--- config.mk ---
export PLATFORM = asap7
export DESIGN_NAME = dct_block_scheduler
export DESIGN_NICKNAME = d
export VERILOG_FILES = /design/src/rtl/dct_block_scheduler.sv
export SDC_FILE = /design/constraint.sdc
export NUM_CORES = 1
export LEC_CHECK = 0
export BUFFER_PORTS_ARGS = -buffer_cell BUFx4_ASAP7_75t_R
export CAP_MARGIN = 20
export CORE_MARGIN = 1
export CORE_UTILIZATION = 53
export CORNER = WC
export DETAILED_ROUTE_END_ITERATION = 10
export HOLD_SLACK_MARGIN = 15.0
export PLACE_DENSITY = 0.77
export SLEW_MARGIN = 20
export SYNTH_ARGS = -nofsm -noshare
export SYNTH_HDL_FRONTEND = slang
export SYNTH_SLANG_ARGS = --single-unit
--- constraint.sdc ---
# times in ps, capacitances in fF
create_clock -name clock -period 580 [get_ports clock]
set_clock_uncertainty 5 [all_clocks]
set_input_delay 29 -clock clock [delete_from_list [all_inputs] [get_ports clock]]
set_output_delay 29 -clock clock [all_outputs]
set_load 5 [all_outputs]
--- src/rtl/dct_block_scheduler.sv ---
// Round-robin arbiter sharing one 8x8 DCT engine between several block buffers:
// grants a ready buffer, walks its 64 fetch addresses and pulses a release when done.
module dct_block_scheduler #(
   parameter int NUM_BUFFERS = 5,
   parameter int SEL_WIDTH   = 3,
   parameter int COUNT_WIDTH = 16
) (
   input  logic                   clock,
   input  logic                   nreset,
   input  logic                   sof,
   input  logic [NUM_BUFFERS-1:0] buf_ready,
   output logic [NUM_BUFFERS-1:0] buf_release,
   output logic [SEL_WIDTH-1:0]   sel,
   output logic [5:0]             fetch_addr,
   output logic                   fetch_valid,
   input  logic                   dct_stall,
   output logic                   data_valid,
   output logic                   data_last,
   output logic                   busy,
   output logic [COUNT_WIDTH-1:0] block_count
);

   localparam logic [1:0] S_IDLE    = 2'd0;
   localparam logic [1:0] S_FETCH   = 2'd1;
   localparam logic [1:0] S_DRAIN   = 2'd2;
   localparam logic [1:0] S_RELEASE = 2'd3;

   logic [1:0]             state;
   logic [SEL_WIDTH-1:0]   rr;
   logic [NUM_BUFFERS-1:0] mask;
   logic                   pending_sof;

   logic [NUM_BUFFERS-1:0] eligible;
   logic [NUM_BUFFERS-1:0] sel_onehot;
   logic [SEL_WIDTH-1:0]   search_ptr;
   logic [SEL_WIDTH-1:0]   grant_idx;
   logic                   grant_found;
   logic [SEL_WIDTH-1:0]   next_rr;
   logic                   accepted;

   assign eligible    = buf_ready & ~mask;
   assign sel_onehot  = NUM_BUFFERS'(1) << sel;
   assign search_ptr  = sof ? '0 : rr;
   assign next_rr     = (sel == SEL_WIDTH'(NUM_BUFFERS - 1)) ? '0 : sel + SEL_WIDTH'(1);
   assign accepted    = (state == S_FETCH) && fetch_valid && !dct_stall;
   assign busy        = (state != S_IDLE);
   assign buf_release = (state == S_RELEASE) ? sel_onehot : '0;

   // First eligible index at or above the search pointer, wrapping modulo NUM_BUFFERS.
   always_comb begin
      logic [SEL_WIDTH:0]     cand;
      logic [NUM_BUFFERS-1:0] shifted;
      grant_found = 1'b0;
      grant_idx   = '0;
      cand        = '0;
      shifted     = '0;
      for (int unsigned i = 0; i < NUM_BUFFERS; i++) begin
         cand = {1'b0, search_ptr} + (SEL_WIDTH+1)'(i);
         if (cand >= (SEL_WIDTH+1)'(NUM_BUFFERS)) begin
            cand = cand - (SEL_WIDTH+1)'(NUM_BUFFERS);
         end
         shifted = eligible >> cand;
         if (!grant_found && shifted[0]) begin
            grant_found = 1'b1;
            grant_idx   = cand[SEL_WIDTH-1:0];
         end
      end
   end

   always_ff @(posedge clock) begin
      if (!nreset) begin
         state       <= S_IDLE;
         sel         <= '0;
         rr          <= '0;
         mask        <= '0;
         pending_sof <= 1'b0;
         fetch_addr  <= '0;
         fetch_valid <= 1'b0;
         data_valid  <= 1'b0;
         data_last   <= 1'b0;
         block_count <= '0;
      end else begin
         data_valid <= accepted;
         data_last  <= accepted && (fetch_addr == 6'd63);
         mask       <= '0;
         case (state)
            S_IDLE: begin
               if (sof) begin
                  block_count <= '0;
                  rr          <= '0;
               end
               if (grant_found) begin
                  sel         <= grant_idx;
                  fetch_addr  <= '0;
                  fetch_valid <= 1'b1;
                  state       <= S_FETCH;
               end
            end
            S_FETCH: begin
               if (sof) pending_sof <= 1'b1;
               if (accepted) begin
                  if (fetch_addr == 6'd63) begin
                     fetch_valid <= 1'b0;
                     state       <= S_DRAIN;
                  end else begin
                     fetch_addr <= fetch_addr + 6'd1;
                  end
               end
            end
            // Count lands here so the new total is visible alongside the release pulse.
            S_DRAIN: begin
               if (sof) pending_sof <= 1'b1;
               if (block_count != '1) block_count <= block_count + COUNT_WIDTH'(1);
               state <= S_RELEASE;
            end
            S_RELEASE: begin
               if (pending_sof || sof) begin
                  block_count <= '0;
                  rr          <= '0;
               end else begin
                  rr <= next_rr;
               end
               pending_sof <= 1'b0;
               mask        <= sel_onehot;
               state       <= S_IDLE;
            end
            default: state <= S_IDLE;
         endcase
      end
   end

endmodule

==> results of run 1 <==
==> what timing repair did <==
action	CTS	global route
setup buffers	0	6
setup endpoints to repair	0	8
hold endpoints to repair	14	0
hold buffers	1	0
gates resized for setup	0	1
==> worst max path at each step <==
stage                     start  slack, ps       endpoint
final                     rr[1]         11  fetch_addr[4]
after global routing      rr[1]         -3  fetch_addr[4]
after detailed placement  rr[1]         13  fetch_addr[4]
after floorplan           rr[1]        -11         sel[1]
after global placement    rr[0]         15  fetch_addr[4]
after CTS                 rr[1]          8  fetch_addr[4]
==> report_power, final <==
| part | internal, W | switching [W] |
|---|---|---|
| Clock | 0.0000142 | 0.0000222 |
| Sequential | 0.0000632 | 0.00000106 |
| Combinational | 0.00000973 | 0.0000117 |
| Total | 0.0000872 | 0.0000349 |
==> metrics by stage <==
stage,total power (W),cell area (um2),setup WS [ps]
after floorplan,0.0000849,42.8,-10.9
after global routing,0.000126,49.8,-2.74
after detailed placement,0.0000889,48.6,13.4
final,0.000123,49.8,11.3
after global placement,0.0000888,48.6,14.8
after CTS,0.000123,49.4,7.94
==> per-layer routing <==
layer,part of all wire [%],wire [um],GRT usage [%]
M7,0,0,0
M6,0,0,0
M5,1.0,9,1.13
M2,41,364,22.0
M4,12,102,3.01
M3,46,402,16.1
==> kinds of logic (layout without fill, tap and decap cells) <==
group                  count (synthesis)  count (layout)  synth area share (%)
AO/OA/AOI/OAI                         96              96                  26.1
XOR/XNOR                               8               8                  3.00
buffers and inverters                 66             120                  9.13
flip-flops                            39              39                  26.6
AND/OR/NAND/NOR                      161             161                  35.2
==> registers in the layout, summed over array words and instances, names as in the netlist <==
signal,count
rr,3
data_last,1
pending_sof,1
mask,5
sel,3
state,2
block_count,16
data_valid,1
fetch_addr,6
fetch_valid,1
==> cells in the mapped netlist, drive strengths merged, types with 9 or more instances <==
cell / count / area, um2
OA211: 17 / 1.98
DFFHQN: 39 / 11.4
AND2: 31 / 2.71
AO21: 23 / 2.03
AND3: 28 / 2.45
NAND2: 24 / 2.10
BUF: 22 / 1.95
OA21: 21 / 2.14
AND4: 9 / 0.919
OR3: 27 / 2.39
NOR2: 16 / 1.40
INV: 44 / 1.95
==> area by class of cell <==
class                      count  share of cell area [%]
clock buffer                   6                    1.14
clock inverter                 2                   0.351
inverter                      44                    3.92
multi-input combinational    265                    55.3
sequential                    39                    22.8
tap                           64                    3.74
timing repair buffer          68                    12.8
==> tightest hold or removal path, cell delays in order <==
cell	delay, ps
BUFx4	27
OR3x1	52
NOR2x1	26
==> flow_metrics.env, run 1 <==
export IMPL_status="finished clean"
export IMPL_num_vias=3549
export IMPL_wl_per_cell_um=1.80
export IMPL_num_fill_cells=419
export IMPL_avgSynthCellArea_um2=0.116
export IMPL_end_kind="flop"
export IMPL_hp_class="input pin to flop"
export IMPL_crit_chain="BUFx3, NAND2x1, OR3x1, AND4x1, OA31x2, OA31x2, AND4x1, OA211x2, OA222x2"
export IMPL_fin_nets=432
export IMPL_leakagePower_nw=738
export IMPL_r2r_start="rr[1]"
export IMPL_h_tree_depth=2
export IMPL_min_period_ps=569
export IMPL_final_cell_mix="INVx1, BUFx4, DFFHQNx1, AND2x2"
export IMPL_grt_pass1_vias=3200
export IMPL_clock_path_buffers=2
export IMPL_syn_num_nets=379
export IMPL_timing_max_cap_violations=0
export IMPL_tns_ps=0
export IMPL_die_area_um2=121
export IMPL_cts_buffers=5
export IMPL_ys_flop_type="DFFHQNx1"
export IMPL_hold_path_endpoint="data_valid"
export IMPL_powerDensity_nw_per_um2=2460
export IMPL_final_setup_viol_count=0
export IMPL_die_w_um=11.0
export IMPL_grt_ovfl_total=0
export IMPL_hold_depth=3
export IMPL_syn2layout_area_growth_pct=16.4
export IMPL_start_util_pct=55.6
export IMPL_finalHoldViolations=0
export IMPL_cp_buffers_inverters=1
export IMPL_drt_drc_violations_left=0
export IMPL_drtIter0Drc=91
export IMPL_slowest_stage="DFFHQNx1"
export IMPL_place_hpwl_um=697
export IMPL_tightest_slew_ps=128
export IMPL_async_flop_share_pct=0
export IMPL_antenna_cells=0
export IMPL_path_clk_slew_ps=65
export IMPL_rsz0062_at_grt="yes"
export IMPL_reg2reg_to="fetch_addr[4]"
export IMPL_synthesis_instances=370
export IMPL_drv_slew=0
export IMPL_clock_sinks=39
export IMPL_cp_top_family="compound AO/OA/AOI/OAI gates"
export IMPL_num_rows=32
export IMPL_ir_drop_mv=0.909
export IMPL_core_area_um2=77.0
export IMPL_clk_latency_ps=83
export IMPL_netlist_area_um2=42.8
export IMPL_drtPass1Iterations=4
export IMPL_die_h_um=11.0
export IMPL_reg2reg_slack_ps=11
export IMPL_seq_area_frac_synth_pct=26.6
export IMPL_grt_pass1_wl_um=1430
export IMPL_synth_seq_cells=39
export IMPL_grt_usage_pct=8.66
export IMPL_io_buffers=42
export IMPL_crit_type="flop to flop"
export IMPL_dp_cells=473
export IMPL_grt_max_degree=34
export IMPL_worstPathMaxFanout=9
export IMPL_required_ps=637
export IMPL_hold_slack_ps=16.7
export IMPL_hold_start="dct_stall"
export IMPL_cp_num_cells=9
export IMPL_synth_distinct_cells=39
export IMPL_viasPerCell=7.27
export IMPL_multi_input_area_um2=27.5
export IMPL_seq_area_um2=11.4
export IMPL_stdcell_count=488
export IMPL_ys_warn_count=1
export IMPL_arrival_ps=626
export IMPL_io_pins=43
export IMPL_min_period_over_period_pct=98.0
export IMPL_finalWirelength_um=879
export IMPL_start_kind="flop"
export IMPL_cts_tree="built"
export IMPL_globalplace_congestion=0.633
export IMPL_rr_worst_depth=9
export IMPL_final_util_pct=64.7
export IMPL_slew_headroom_pct=60.0
export IMPL_root_buffer="BUFx2"
export IMPL_fmax_mhz=1760
export IMPL_ant_nets=0
export IMPL_drive_gt1_share_pct=41.0
export IMPL_slowest_delay_ps=111
(Power assumes the default switching activity.)
==> run 2, diff against run 1 <==
--- a/config.mk
+++ b/config.mk
@@ -10,6 +10,7 @@
 export CORE_MARGIN = 1
 export CORE_UTILIZATION = 53
 export CORNER = WC
+export CTS_BUF_LIST = BUFx16f_ASAP7_75t_R
 export DETAILED_ROUTE_END_ITERATION = 10
 export HOLD_SLACK_MARGIN = 15.0
 export PLACE_DENSITY = 0.77
==> run 2 against run 1 <==
Net effect: combinational power is essentially flat; design area grew 1.8%; register-to-register slack gained 4 ps; via count shrank 0.93%; first-iteration DRC count grew 3.3%; flip-flop and latch count is the same; largest power group is now clock; sequential power grew 2%; routed wire length shrank 0.11%; sequential share of layout area shrank 0.41 points.
==> flow_metrics.env, run 2 (synthesized netlist as in run 1, its figures left out) <==
export IMPL_status="finished clean"
export IMPL_min_period_over_period_pct=97.4
export IMPL_crit_type="flop to flop"
export IMPL_regMostFlops="block_count"
export IMPL_powerDensity_nw_per_um2=3200
export IMPL_arrival_ps=608
export IMPL_drtPass1Iterations=4
export IMPL_place_hpwl_um=697
export IMPL_num_vias=3516
export IMPL_ir_drop_mv=1.88
export IMPL_clock_sinks=39
export IMPL_holdBufCountCts=0
export IMPL_end_kind="flop"
export IMPL_grt_ovfl_total=0
export IMPL_wl_per_cell_um=1.81
export IMPL_drt_drc_violations_left=0
export IMPL_largest_reg_flops=16
export IMPL_drive_gt1_share_pct=40.4
export IMPL_routed_wl_m4_um=108
export IMPL_finalHoldViolations=0
export IMPL_start_util_pct=55.6
export IMPL_required_ps=623
export IMPL_viasPerCell=7.25
export IMPL_core_area_um2=77.0
export IMPL_timing_max_cap_violations=0
export IMPL_wl_m3_um=401
export IMPL_drtIter0Drc=94
export IMPL_globalplace_congestion=0.633
export IMPL_grt_max_degree=34
export IMPL_final_cell_mix="INVx1, BUFx4, DFFHQNx1, AND2x2, AND3x1"
export IMPL_crit_chain="OR2x6, OR3x2, AO21x2, OA211x2, OA33x2, OA211x2, OR4x1, AO32x1"
export IMPL_io_pins=43
export IMPL_slowest_stage="DFFHQNx1"
export IMPL_wl_m2_um=357
export IMPL_reg_top3="block_count (16), fetch_addr (6), mask (5)"
export IMPL_tns_ps=0
export IMPL_topRoutingLayerUsed="M5"
export IMPL_cp_buffers_inverters=0
export IMPL_cp_common_cell="OA211x2"
export IMPL_syn2layout_area_growth_pct=18.6
export IMPL_die_w_um=11.0
export IMPL_clock_path_buffers=2
export IMPL_drv_slew=0
export IMPL_clk_latency_ps=56
export IMPL_dpl_instance_area_um2=48.6
export IMPL_hold_slack_ps=47.8
export IMPL_postCtsSetupBuffers=0
export IMPL_finalWirelength_um=878
export IMPL_leakagePower_nw=762
export IMPL_cts_buffers=5
export IMPL_path_clk_slew_ps=15
export IMPL_hp_class="input pin to flop"
export IMPL_p_total_w=0.000163
export IMPL_stdcell_count=485
export IMPL_cts_resized_gates=0
export IMPL_min_period_ps=565
export IMPL_dp_cells=473
export IMPL_fin_nets=429
export IMPL_grt_pass1_vias=3213
export IMPL_slowest_delay_ps=99
export IMPL_antenna_cells=0
export IMPL_tightest_slew_ps=128
export IMPL_worstPathMaxFanout=5
export IMPL_die_h_um=11.0
export IMPL_io_buffers=42
export IMPL_die_area_um2=121
export IMPL_cts_tree="built"
export IMPL_root_buffer="BUFx16f"
export IMPL_start_kind="flop"
export IMPL_grt_pass1_wl_um=1440
export IMPL_cp_top_family="compound AO/OA/AOI/OAI gates"
export IMPL_grt_usage_pct=8.77
export IMPL_final_area_um2=50.8
export IMPL_final_setup_viol_count=0
export IMPL_ant_nets=0
export IMPL_num_rows=32
export IMPL_h_tree_depth=2
export IMPL_slew_headroom_pct=60.1
export IMPL_fmax_mhz=1770
run 2: final cells by class:
type                       count  area, um2
clock inverter                 3      0.233
tap                           64       1.87
inverter                      44       1.95
sequential                    39       11.4
multi-input combinational    265       27.5
timing repair buffer          65       6.20
fill                         409       26.2
clock buffer                   5       1.60
run 2: worst reg2reg max path, stage by stage (launching register included):
cell,delay (ps)
DFFHQNx1,99
OR2x6,55
OR3x2,64
AO21x2,48
OA211x2,59
OA33x2,66
OA211x2,59
OR4x1,59
AO32x1,45
run 2: worst paths after layout:
| kind | start | slack, ps | cells past startpoint | to |
|---|---|---|---|---|
| worst min register to register | block_count[15] | 84 | 1 | block_count[15] |
| worst max register to register | rr[1] | 15 | 8 | sel[1] |
| worst max-delay path | rr[1] | 15 | 8 | sel[1] |
| worst min-delay path | nreset | 48 | 2 | block_count[13] |
run 2: layer usage:
metal	global-route usage, %	up-vias
M7	0	-
M6	0	0
M5	1.44	0
M4	3.11	23
M3	16.2	254
M2	22.1	1836
M1	-	1403
run 2: stage by stage:
stage	setup WS, ps	util [%]
2_1_floorplan	-10.9	-
3_3_place_gp	14.8	63.1
3_5_place_dp	13.4	63.1
4_1_cts	11.5	65.5
5_1_grt	-1.24	65.9
6_report	14.9	65.9
run 2: power breakdown:
group / switching (W) / total (W) / internal [W]
combinational: 0.0000117 / 0.0000220 / 0.00000966
sequential: 0.00000107 / 0.0000655 / 0.0000643
clock: 0.0000269 / 0.0000751 / 0.0000482
total: 0.0000396 / 0.000163 / 0.000122
